<file path="config.mk">
export PLATFORM = asap7
export DESIGN_NAME = spi_slave_fifo_flat
export DESIGN_NICKNAME = d
export VERILOG_FILES = /design/src/rtl/spi_slave_fifo_if.sv /design/src/rtl/spi_slave_fifo.sv /design/src/flat_wrapper.sv
export SDC_FILE = /design/constraint.sdc
export NUM_CORES = 1
export LEC_CHECK = 0
export ABC_AREA = 1
export BUFFER_PORTS_ARGS = -buffer_cell BUFx2_ASAP7_75t_R
export CELL_PAD_IN_SITES_DETAIL_PLACEMENT = 0
export CELL_PAD_IN_SITES_GLOBAL_PLACEMENT = 1
export CORE_MARGIN = 1.5
export CORE_UTILIZATION = 43
export CORNER = TC
export DETAILED_ROUTE_END_ITERATION = 10
export PLACE_DENSITY = 0.77
export SYNTH_ARGS = -nofsm -noshare
export SYNTH_HDL_FRONTEND = slang
export SYNTH_SLANG_ARGS = --single-unit
</file>
<file path="constraint.sdc">
# times in ps, capacitances in fF
create_clock -name clock -period 310 [get_ports clock]
set_input_delay 31 -clock clock [delete_from_list [all_inputs] [get_ports clock]]
set_output_delay 31 -clock clock [all_outputs]
set_load 10 [all_outputs]
</file>
<file path="src/rtl/spi_slave_fifo_if.sv">
// -----------------------------------------------------------------------------
// spi_slave_fifo_if
// Bundles the SPI header pins and the controller-side RX/TX/status signals of
// spi_slave_fifo.
//   master modport : host pins driven in, controller drives TX_data/TX_push/
//                    err_clr, and observes everything else.
//   slave  modport : the spi_slave_fifo side.
// Signals:
//   SPI_clock, SPI_cs_n, SPI_mosi : host SPI lines (asynchronous to clock)
//   SPI_miso                      : data to host, 1 while deselected
//   RX_data / RX_valid            : last complete received word / new-word pulse
//   TX_data / TX_push             : word to queue / enqueue strobe
//   TX_full / TX_level            : FIFO full flag / occupancy
//   TX_request                    : pulse when a word boundary loads the shifter
//   busy / frame_end              : chip select active / end-of-frame pulse
//   err / err_clr                 : sticky {overflow, underflow} / clear
// -----------------------------------------------------------------------------
interface spi_slave_fifo_if #(
   parameter int DATA_W   = 8,
   parameter int TX_DEPTH = 4
);
   logic                        SPI_clock;
   logic                        SPI_cs_n;
   logic                        SPI_mosi;
   logic                        SPI_miso;
   logic [DATA_W-1:0]           RX_data;
   logic                        RX_valid;
   logic [DATA_W-1:0]           TX_data;
   logic                        TX_push;
   logic                        TX_full;
   logic [$clog2(TX_DEPTH):0]   TX_level;
   logic                        TX_request;
   logic                        busy;
   logic                        frame_end;
   logic [1:0]                  err;
   logic                        err_clr;

   modport master (
      output SPI_clock, SPI_cs_n, SPI_mosi, TX_data, TX_push, err_clr,
      input  SPI_miso, RX_data, RX_valid, TX_full, TX_level, TX_request,
             busy, frame_end, err
   );

   modport slave (
      input  SPI_clock, SPI_cs_n, SPI_mosi, TX_data, TX_push, err_clr,
      output SPI_miso, RX_data, RX_valid, TX_full, TX_level, TX_request,
             busy, frame_end, err
   );
endinterface

</file>
<file path="src/rtl/spi_slave_fifo.sv">
// -----------------------------------------------------------------------------
// spi_slave_fifo
// SPI slave with configurable word width, CPOL/CPHA, bit order and a TX FIFO.
// The SPI lines are oversampled in the system clock domain through
// synchronisers; clock must run at least 8x SPI_clock.
// Ports:
//   clock   : system clock
//   reset_n : asynchronous active-low reset
//   bus     : spi_slave_fifo_if.slave (SPI pins, RX/TX words, FIFO status,
//             busy, frame_end, err/err_clr)
// Build option:
//   SPI_SLAVE_ERR_EN : when defined, err[0] (TX underflow) and err[1] (push
//                      while full) are sticky flags cleared by err_clr; when
//                      undefined err reads 0 and err_clr is ignored.
// -----------------------------------------------------------------------------
module spi_slave_fifo #(
   parameter int                DATA_W      = 8,
   parameter int                TX_DEPTH    = 4,
   parameter int                SYNC_STAGES = 2,
   parameter int                CPOL        = 0,
   parameter int                CPHA        = 0,
   parameter int                MSB_FIRST   = 1,
   parameter logic [DATA_W-1:0] IDLE_WORD   = '1
) (
   input  logic            clock,
   input  logic            reset_n,
   spi_slave_fifo_if.slave bus
);
   localparam int            AW          = $clog2(TX_DEPTH);
   localparam int            CW          = $clog2(DATA_W);
   localparam logic          CLK_IDLE    = (CPOL != 0);
   localparam logic          SAMPLE_RISE = (CPOL == CPHA);
   localparam logic [CW-1:0] LAST_BIT    = CW'(DATA_W - 1);
   localparam logic [AW:0]   FULL_LEVEL  = (AW+1)'(TX_DEPTH);

   // Position in the word of the cnt-th transferred bit.
   function automatic logic [CW-1:0] bit_index(input logic [CW-1:0] cnt);
      return (MSB_FIRST != 0) ? LAST_BIT - cnt : cnt;
   endfunction

   function automatic logic bit_of(input logic [DATA_W-1:0] word, input logic [CW-1:0] cnt);
      return word[bit_index(cnt)];
   endfunction

   function automatic logic [DATA_W-1:0] shift_in(input logic [DATA_W-1:0] sr, input logic b);
      if (MSB_FIRST != 0) return {sr[DATA_W-2:0], b};
      else                return {b, sr[DATA_W-1:1]};
   endfunction

   typedef enum logic {IDLE, ACTIVE} state_t;

   state_t                  state, state_nxt;
   logic [SYNC_STAGES-1:0]  sclk_sync, cs_sync, mosi_sync;
   logic                    sclk_s, sclk_prev, cs_s, mosi_s;
   logic                    sclk_rise, sclk_fall, sample_edge, shift_edge;
   logic                    start, stop, do_sample, do_shift, word_done, do_load;
   logic [CW-1:0]           bit_cnt;
   logic [DATA_W-1:0]       rx_sr, rx_next, rx_data, tx_word, next_word;
   logic                    miso_p0, miso_p1;
   logic                    rx_valid, tx_request, frame_end;
   logic [DATA_W-1:0]       mem [TX_DEPTH];
   logic [AW-1:0]           wr_ptr, rd_ptr;
   logic [AW:0]             level;
   logic                    full, pop, push_ok;

   // ---- synchroniser stage: SPI lines into the clock domain ----
   always_ff @(posedge clock or negedge reset_n) begin
      if (!reset_n) begin
         sclk_sync <= {SYNC_STAGES{CLK_IDLE}};
         cs_sync   <= '1;
         mosi_sync <= '0;
         sclk_prev <= CLK_IDLE;
      end else begin
         sclk_sync <= {sclk_sync[SYNC_STAGES-2:0], bus.SPI_clock};
         cs_sync   <= {cs_sync[SYNC_STAGES-2:0], bus.SPI_cs_n};
         mosi_sync <= {mosi_sync[SYNC_STAGES-2:0], bus.SPI_mosi};
         sclk_prev <= sclk_s;
      end
   end

   assign sclk_s      = sclk_sync[SYNC_STAGES-1];
   assign cs_s        = cs_sync[SYNC_STAGES-1];
   assign mosi_s      = mosi_sync[SYNC_STAGES-1];
   assign sclk_rise   = sclk_s & ~sclk_prev;
   assign sclk_fall   = ~sclk_s & sclk_prev;
   assign sample_edge = SAMPLE_RISE ? sclk_rise : sclk_fall;
   assign shift_edge  = SAMPLE_RISE ? sclk_fall : sclk_rise;

   // ---- control stage: frame FSM ----
   // cs is level-tested: in IDLE the synchronised cs was high, so low means a fall.
   always_comb begin
      state_nxt = state;
      start     = 1'b0;
      stop      = 1'b0;
      do_sample = 1'b0;
      do_shift  = 1'b0;
      case (state)
         IDLE: begin
            if (!cs_s) begin
               state_nxt = ACTIVE;
               start     = 1'b1;
            end
         end
         ACTIVE: begin
            if (cs_s) begin
               state_nxt = IDLE;
               stop      = 1'b1;
            end else begin
               do_sample = sample_edge;
               do_shift  = shift_edge;
            end
         end
      endcase
   end

   assign word_done = do_sample && (bit_cnt == LAST_BIT);
   assign do_load   = start || word_done;
   assign rx_next   = shift_in(rx_sr, mosi_s);

   // TX FIFO: a pop frees the head slot in the same cycle, so push+pop is
   // accepted even when full.
   assign full      = (level == FULL_LEVEL);
   assign pop       = do_load && (level != '0);
   assign push_ok   = bus.TX_push && (!full || pop);
   assign next_word = pop ? mem[rd_ptr] : IDLE_WORD;

   always_ff @(posedge clock or negedge reset_n) begin
      if (!reset_n) begin
         state      <= IDLE;
         bit_cnt    <= '0;
         miso_p0    <= 1'b1;
         miso_p1    <= 1'b1;
         rx_valid   <= 1'b0;
         tx_request <= 1'b0;
         frame_end  <= 1'b0;
         rx_data    <= '0;
         wr_ptr     <= '0;
         rd_ptr     <= '0;
         level      <= '0;
      end else begin
         state      <= state_nxt;
         rx_valid   <= word_done;
         // Only word-boundary loads request more data; the frame-start load
         // consumes a word that was queued ahead of the host.
         tx_request <= word_done;
         frame_end  <= stop;
         miso_p1    <= miso_p0;

         if (do_load)        bit_cnt <= '0;
         else if (do_sample) bit_cnt <= bit_cnt + 1'b1;

         if (word_done) rx_data <= rx_next;

         if (stop)          miso_p0 <= 1'b1;
         else if (start)    miso_p0 <= bit_of(next_word, '0);
         else if (do_shift) miso_p0 <= bit_of(tx_word, bit_cnt);

         if (push_ok) wr_ptr <= wr_ptr + 1'b1;
         if (pop)     rd_ptr <= rd_ptr + 1'b1;
         if (push_ok && !pop)      level <= level + 1'b1;
         else if (pop && !push_ok) level <= level - 1'b1;
      end
   end

   // ---- data stage: shifters and FIFO storage ----
   always_ff @(posedge clock) begin
      if (start)          rx_sr <= '0;
      else if (do_sample) rx_sr <= rx_next;
      if (do_load) tx_word <= next_word;
      if (push_ok) mem[wr_ptr] <= bus.TX_data;
   end

`ifdef SPI_SLAVE_ERR_EN
   logic       underflow, overflow;
   logic [1:0] err_q;

   assign underflow = do_load && (level == '0);
   assign overflow  = bus.TX_push && full && !pop;

   always_ff @(posedge clock or negedge reset_n) begin
      if (!reset_n)         err_q <= '0;
      else if (bus.err_clr) err_q <= '0;
      else                  err_q <= err_q | {overflow, underflow};
   end

   assign bus.err = err_q;
`else
   logic unused_err_clr;
   assign unused_err_clr = bus.err_clr;
   assign bus.err        = 2'b00;
`endif

   assign bus.SPI_miso   = miso_p1;
   assign bus.RX_data    = rx_data;
   assign bus.RX_valid   = rx_valid;
   assign bus.TX_full    = full;
   assign bus.TX_level   = level;
   assign bus.TX_request = tx_request;
   assign bus.busy       = (state == ACTIVE);
   assign bus.frame_end  = frame_end;
endmodule

</file>
<file path="src/flat_wrapper.sv">
// flat-port wrapper written by rule: the top's interface ports become plain ports
module spi_slave_fifo_flat 
#(
   parameter int                DATA_W      = 8,
   parameter int                TX_DEPTH    = 4,
   parameter int                SYNC_STAGES = 2,
   parameter int                CPOL        = 0,
   parameter int                CPHA        = 0,
   parameter int                MSB_FIRST   = 1,
   parameter logic [DATA_W-1:0] IDLE_WORD   = '1
)
  (clock, reset_n, bus_SPI_clock, bus_SPI_cs_n, bus_SPI_mosi, bus_TX_data, bus_TX_push, bus_err_clr, bus_SPI_miso, bus_RX_data, bus_RX_valid, bus_TX_full, bus_TX_level, bus_TX_request, bus_busy, bus_frame_end, bus_err);
  spi_slave_fifo_if #(.DATA_W(DATA_W), .TX_DEPTH(TX_DEPTH)) bus_i ();
  input  logic clock;
  input  logic reset_n;
  input wire logic [$bits(bus_i.SPI_clock)-1:0] bus_SPI_clock;
  input wire logic [$bits(bus_i.SPI_cs_n)-1:0] bus_SPI_cs_n;
  input wire logic [$bits(bus_i.SPI_mosi)-1:0] bus_SPI_mosi;
  input wire logic [$bits(bus_i.TX_data)-1:0] bus_TX_data;
  input wire logic [$bits(bus_i.TX_push)-1:0] bus_TX_push;
  input wire logic [$bits(bus_i.err_clr)-1:0] bus_err_clr;
  output wire logic [$bits(bus_i.SPI_miso)-1:0] bus_SPI_miso;
  output wire logic [$bits(bus_i.RX_data)-1:0] bus_RX_data;
  output wire logic [$bits(bus_i.RX_valid)-1:0] bus_RX_valid;
  output wire logic [$bits(bus_i.TX_full)-1:0] bus_TX_full;
  output wire logic [$bits(bus_i.TX_level)-1:0] bus_TX_level;
  output wire logic [$bits(bus_i.TX_request)-1:0] bus_TX_request;
  output wire logic [$bits(bus_i.busy)-1:0] bus_busy;
  output wire logic [$bits(bus_i.frame_end)-1:0] bus_frame_end;
  output wire logic [$bits(bus_i.err)-1:0] bus_err;
  assign bus_i.SPI_clock = bus_SPI_clock;
  assign bus_i.SPI_cs_n = bus_SPI_cs_n;
  assign bus_i.SPI_mosi = bus_SPI_mosi;
  assign bus_i.TX_data = bus_TX_data;
  assign bus_i.TX_push = bus_TX_push;
  assign bus_i.err_clr = bus_err_clr;
  assign bus_SPI_miso = bus_i.SPI_miso;
  assign bus_RX_data = bus_i.RX_data;
  assign bus_RX_valid = bus_i.RX_valid;
  assign bus_TX_full = bus_i.TX_full;
  assign bus_TX_level = bus_i.TX_level;
  assign bus_TX_request = bus_i.TX_request;
  assign bus_busy = bus_i.busy;
  assign bus_frame_end = bus_i.frame_end;
  assign bus_err = bus_i.err;
  spi_slave_fifo #(.DATA_W(DATA_W), .TX_DEPTH(TX_DEPTH), .SYNC_STAGES(SYNC_STAGES), .CPOL(CPOL), .CPHA(CPHA), .MSB_FIRST(MSB_FIRST), .IDLE_WORD(IDLE_WORD)) u_core (.clock(clock), .reset_n(reset_n), .bus(bus_i));
endmodule
</file>
==> results.txt, run 1 <==
----------------------------------------------------
[Layout]
  Number of diodes added for antenna fixing ... 0
  NumNets Final ... 455
  End-of-flow core utilization ... approximately 52%
  Share of cells above drive strength 1 ... 29.9%
  Most common cell after layout, fill and taps aside ... INVx1
  Area grow syn2layout ... 19.1%
  Number of cells in the finished layout apart from fillers ... about 520
  Highest-count cells in the layout ignoring fill and taps ... INVx1 (50), BUFx2 (49), DFFHQNx1 (47), AO21x1 (43), NOR2x1 (37)

[Clock network]
  Worst skew pair latency ... approximately 63 ps
  Number of H-tree levels ... 3
  Number of CTS-inserted buffers ... 9
  TritonCTS clock tree ... done
  Clk sinks ... 77
  CTS resizes ... 0
  Buffer cell driving the clock tree root ... BUFx4
  CTS clock-pin slew for the worst setup and hold paths ... 23 ps
  Maximum clock insertion buffer count ... 2

[Route]
  Post-DRT Antenna Nets ... 0
  Pre-Repair DR Iteration Count ... 2
  Violation count after the first detailed-routing iteration ... between 40 and 50
  M4 Routed Length ... 33 µm
  Sum of routed wire segments on M2 ... between 300 and 400 µm
  Number of vias per cell ... 5.82
  Total detailed-routing wirelength ... about 750 µm
  Total number of vias ... about 3000
  Wire length per cell after detailed routing ... between 1 and 1.5 µm
  Routed length on M3 ... between 300 and 400 µm
  DRC violation count after routing ... 0

[Placed design]
  Quantity of I/O buffers inserted on ports ... 30
  Half-perimeter wire length of the detailed placement result ... ~560 µm
  Number of instances in the placed design ... about 500
  Gp weighted congestion ... 0.496

[Critical path]
  Crit. End Element ... register
  Data arrival time of the critical path ... 338 ps
  Crit path cell chain ... BUFx3 -> NAND2x2 -> OAI21x1 -> OAI21x1 -> NOR2x2 -> NAND2x2 -> OA21x2
  Required time at the worst-slack endpoint ... ~360 ps
  Slowest CP cell ... DFFASRHQNx1
  Critical Path Start Type ... register
  Crit Path Class ... reg -> reg
  Critical Path Fanout Max ... 16
  Largest stage delay on the critical path ... 73 ps

[Timing]
  Max Clock Freq ... approximately 3.5 GHz
  Final critical-path required period ... between 200 and 300 ps
  Transition time at the pin with the least slew margin ... ~140 ps
  Hold Violations, Final ... 0
  Portion of the clock cycle consumed by the worst path in the final layout ... around 93%
  Relative slew margins ... slightly below 60%
  Summed negative setup slack over all endpoints ... 0 ps
  Max-slew violation count ... 0
  Setup violation total in the final timing report ... 0
  Unrepaired setup endpoints after global routing ... false
  Setup clock skew after layout ... 4.17 ps

[Logic synthesis]
  Mean Syn Cell Area ... between 0.1 and 0.15 µm²
  Most area-hungry cell type in the Yosys netlist ... DFFHQNx1
  Fraction of synthesized cell area taken by the top area cell type ... 27.8%
  Area of the mapped netlist ... slightly below 50 µm²
  Total of warnings raised by yosys ... 1
  Register bit total from synthesis ... 77
  Leading post-synthesis cells by cell area ... DFFHQNx1 (28%), DFFASRHQNx1 (23%), AO21x1 (7.6%)
  Number of distinct library cells after synthesis ... 26
  Number of instances in the synthesized netlist ... 348
  Sequential fraction of the synthesis area ... approximately 51%

[Floorplan]
  Die extent in x ... ~14 µm
  # IOs ... 34
  Core region area ... about 110 µm²
  Rows ... 39
  Die Area ... ~190 µm²
  Floorplan die height ... around 14 µm
  Initial cell density of the core ... between 40 and 50%

[GRT]
  Wire length of the first global-routing pass ... ~1300 µm
  Total congestion overflow ... 0
  Total routing resource utilization after global routing ... under 10%
  Largest net degree at the start of global routing ... 31
  Via count of the first global-routing pass ... 2872

[Run status]
  Outcome ... finished clean

[Worst hold path]
  Hold Crit Class ... in -> async

[Power and ir drop]
  Pwr per Cell Area ... about 20000 mW/mm²
  VDD IR-drop max ... about 0.0055 V
  Power consumption ... roughly 1.2 mW
  Leakage dissipation ... between 40 and 50 nW

[Run]
  Number of maximum-capacitance constraint violations ... 0

----------------------------------------------------
metrics by stage:
step | cell area, µm² | setup WS, ps | hold WS (ps)
after floorplan | 51.2 | -13.9 | 4.33
after global placement | 55.5 | 23.8 | 36.4
after detailed placement | 55.5 | 21.4 | 36.5
after CTS | 58.7 | 23.0 | 2.16
after global routing | 58.7 | 11.0 | 3.23
final | 58.7 | 22.2 | 1.54
layer usage:
layer  track usage (%)  vias to the layer above  share of wire (%)
M7                   0                        -                  0
M6                   0                        0                  0
M5                1.86                        0                4.0
M4                1.79                       31                4.4
M3                10.2                       96                 49
M2                10.9                     1652                 42
M1                   -                     1264                  -
worst paths after layout:
kind	slack [ps]	to	depth (start not counted)	start
setup / recovery	22	u_core.mem[1][3]	7	u_core.bus.busy
max in group asynchronous	241	u_core.cs_sync[0]	2	reset_n
hold / removal	2	u_core.bus.RX_data[1]	2	reset_n
hold reg to reg	43	u_core.mosi_sync[1]	1	u_core.mosi_sync[0]
min in group clock	4	u_core.bus.TX_level[0]	4	bus_TX_push
setup reg to reg	22	u_core.mem[1][3]	7	u_core.bus.busy
power breakdown:
group          switching [mW]  total, mW  internal, mW  leakage, nW
Clock                  0.0985      0.202         0.104         2.34
Sequential             0.0723      0.508         0.436         15.6
Combinational           0.249      0.465         0.216         25.6
Yosys cell counts:
cell         count
NOR3x1           1
TIELOx1          1
OAI21x1          4
BUFx2            9
AND3x1           4
NOR2x1          38
OAI22x1          1
TIEHIx1          1
OR3x1            6
AO32x1           1
BUFx4f           2
AND2x2           5
AOI22x1          6
OA21x2          28
NAND2x2          5
BUFx6f           1
AO21x1          43
BUFx3            4
NAND2x1         20
AOI21x1         30
INVx1           51
MAJx2            1
DFFHQNx1        47
XOR2x2           6
DFFASRHQNx1     30
NOR2x2           3
worst max-delay path, delay by kind of cell (launching register included):
| family | cells | cell delay (ps) |
|---|---|---|
| simple gates | 3 | 86 |
| buf+inv | 1 | 32 |
| flops | 1 | 73 |
| compound gates | 3 | 79 |
state kept, by name, indices dropped and copies added, names as in the netlist, 2 cells and up:
register	count
u_core.bus.TX_level	3
u_core.mosi_sync	2
u_core.tx_word	8
u_core.cs_sync	2
u_core.bus.RX_data	8
u_core.rd_ptr	2
u_core.rx_sr	7
u_core.wr_ptr	2
u_core.sclk_sync	2
u_core.mem	32
u_core.bit_cnt	3
kinds of logic (layout without fill, tap and decap cells):
logic type               Yosys count  count (layout)  share of synthesized area (%)
other                              2              32                          0.177
AO/OA/AOI/OAI                    113             113                           23.8
XOR/XNOR                           6               6                           1.95
adder cells (fa/ha/maj)            1               1                          0.266
AND/OR/NAND/NOR                   82              82                           15.6
buffers and inverters             67             134                           7.33
flip-flops                        77              77                           50.9
area by class of cell:
cell class              instances  area (µm²)
well taps                      78        2.27
tie cells                      32        1.40
clock buffers                  14        1.72
fillers                       596        53.8
multi-input cells             202        20.6
inverters                      51        2.25
flip-flops and latches         77        25.1
clock inverters                 2       0.160
repair buffers                 67        5.28
repair_timing:
action / 4_1_cts / 5_1_grt
hold endpoints to repair: 57 / 0
hold buffers: 18 / 0
setup buffers: 0 / 0
No activity file was read; power rests on OpenSTA's default activity.
==> run 2, diff against run 1 <==
--- a/constraint.sdc
+++ b/constraint.sdc
@@ -4,2 +4,2 @@
 set_output_delay 31 -clock clock [all_outputs]
-set_load 10 [all_outputs]
+set_load 1 [all_outputs]
==> run 2 against run 1 <==
Against the previous run:
- combinational power down 6.7%
- setup slack worse by 5.2 ps
- design area up 0.40%
- global-route usage up 0.073 points
- first-iteration DRC count down 35%
- critical path type unchanged
==> results.txt, run 2 (synthesis results as in run 1) <==
----------------------------------------------------
[Layout]
  Total non-filler cell area in the finished layout ... approximately 59 µm²
  End-of-flow core utilization ... between 50 and 60%
  Biggest register ... u_core.mem
  Share of cells above drive strength 1 ... 30.1%
  Area grow syn2layout ... 19.6%
  Highest-count cells in the layout ignoring fill and taps ... INVx1 (51), BUFx2 (51), DFFHQNx1 (47), AO21x1 (43), NOR2x1 (38)
  Largest register FFs ... 32
  NumNets Final ... ~460
  Number of diodes added for antenna fixing ... 0

[Clock network]
  Number of H-tree levels ... 3
  Clk sinks ... 77
  CTS clock-pin slew for the worst setup and hold paths ... 24 ps
  Number of CTS-inserted buffers ... 9
  Buffer cell driving the clock tree root ... BUFx4
  Worst skew pair latency ... around 62 ps
  TritonCTS clock tree ... done
  Maximum clock insertion buffer count ... 2

[Critical path]
  Critical Path Start Type ... register
  Startpoint of the most critical register-to-register path ... u_core.bus.busy
  Crit. End Element ... register
  Worst reg2reg endpoint ... u_core.mem[1][4]
  Reg-to-reg slack, setup ... around 17 ps
  Register-to-Register Path Depth ... 9
  Crit Path Class ... reg -> reg
  Required time at the worst-slack endpoint ... 369 ps
  Termination of the worst setup path ... u_core.mem[1][4]
  Worst setup path startpoint ... u_core.bus.busy
  Data arrival time of the critical path ... 352 ps
  Critical Path Fanout Max ... 14

[Route]
  Pre-Repair DR Iteration Count ... 2
  Wire length per cell after detailed routing ... 1.41 µm
  DRC violation count after routing ... 0
  Post-DRT Antenna Nets ... 0
  Total number of vias ... 3006
  Number of vias per cell ... 5.70
  Violation count after the first detailed-routing iteration ... 30
  Total detailed-routing wirelength ... roughly 740 µm

[Power and ir drop]
  VDD IR-drop max ... 0.00552 V
  Power consumption ... ~1.1 mW
  Leakage dissipation ... 44.0 nW
  Pwr per Cell Area ... 19200 mW/mm²

[GRT]
  Wire length of the first global-routing pass ... ~1300 µm
  Total routing resource utilization after global routing ... 5.14%
  Total congestion overflow ... 0
  Via count of the first global-routing pass ... around 2900
  Largest net degree at the start of global routing ... 31

[Floorplan]
  Floorplan die height ... approximately 14 µm
  Die extent in x ... approximately 14 µm
  Core region area ... about 110 µm²
  Initial cell density of the core ... between 40% and 50%
  Rows ... 39
  # IOs ... 34
  Die Area ... 188 µm²

[Placed design]
  Half-perimeter wire length of the detailed placement result ... ~560 µm
  Gp weighted congestion ... around 0.50
  Quantity of I/O buffers inserted on ports ... 30
  Placed cell area ... 55.8 µm²

[Timing]
  Relative slew margins ... 57.1%
  Hold Violations, Final ... 0
  Summed negative setup slack over all endpoints ... 0 ps
  Setup clock skew after layout ... 3.90 ps
  Unrepaired setup endpoints after global routing ... false
  Setup violation total in the final timing report ... 0
  Worst hold slack across all endpoints ... ~2.2 ps
  Portion of the clock cycle consumed by the worst path in the final layout ... a little over nine tenths
  Max Clock Freq ... about 3.4 GHz
  Max-slew violation count ... 0
  Transition time at the pin with the least slew margin ... ~140 ps
  Final critical-path required period ... 293 ps

[Run status]
  Outcome ... finished clean

[Worst hold path]
  Hold Crit Class ... in -> async

[Run]
  Number of maximum-capacitance constraint violations ... 0

----------------------------------------------------
==> run 2: cell types whose count changed in the layout (fill, tap and decap cells not counted), sizes merged <==
cell  change
BUF       +6
INV       -2
==> run 2: power by group <==
group          internal, mW  leakage [nW]  switching [mW]  total (mW)
clock                 0.100          2.17          0.0950       0.195
combinational         0.219          26.2           0.215       0.434
sequential            0.436          15.6          0.0694       0.505
==> run 2: repair_timing <==
| action | CTS | global route |
|---|---|---|
| setup endpoints to repair | 0 | 1 |
| endpoints found under the hold margin | 57 | 1 |
| gates resized for setup | 0 | 0 |
| setup buffers | 0 | 1 |
| hold buffers | 17 | 1 |
==> run 2: how the worst min path moves through the flow <==
| stage | start | end | slack [ps] | cells after the start |
|---|---|---|---|---|
| finish | reset_n | u_core.bus.RX_valid | 2 | 2 |
| floorplan | reset_n | u_core.bus.SPI_miso | 4 | 0 |
| global placement | bus_SPI_mosi | u_core.mosi_sync[0] | 36 | 1 |
| CTS | bus_SPI_mosi | u_core.mosi_sync[0] | 0.03 | 3 |
| detailed placement | bus_SPI_mosi | u_core.mosi_sync[0] | 36 | 1 |
| global route | reset_n | u_core.bus.RX_valid | 3 | 2 |
==> run 2: routing by layer <==
| metal | share of wire [%] | GRT usage (%) | wire [µm] |
|---|---|---|---|
| M7 | 0 | 0 | 0 |
| M6 | 0 | 0 | 0 |
| M5 | 3.5 | 2.14 | 26 |
| M4 | 4.4 | 1.71 | 33 |
| M3 | 48 | 10.1 | 360 |
| M2 | 43 | 11.2 | 322 |
==> run 2: critical path, cell delays in order (launching register included) <==
cell and delay (ps):
DFFASRHQNx1 81, NOR2x2 24, NAND2x2 18, OAI21x1 15
OAI21x1 26, NOR2x2 25, NAND2x2 38, BUFx3 31
NAND2x1 9, OA21x2 17
==> run 2: cell type report <==
| cell class | instances | area (µm²) |
|---|---|---|
| timing repair buffer | 71 | 5.69 |
| sequential | 77 | 25.1 |
| inverter | 51 | 2.23 |
| fill | 602 | 53.6 |
| tap | 78 | 2.27 |
| multi-input combinational | 202 | 20.5 |
| clock buffer | 16 | 1.78 |
| tie | 32 | 1.40 |
==> run 2: through the flow <==
step	setup WS [ps]	instances
CTS	12.9	525
finish	16.9	527
floorplan	-13.9	378
global placement	15.7	492
global route	5.15	527
detailed placement	14.0	492
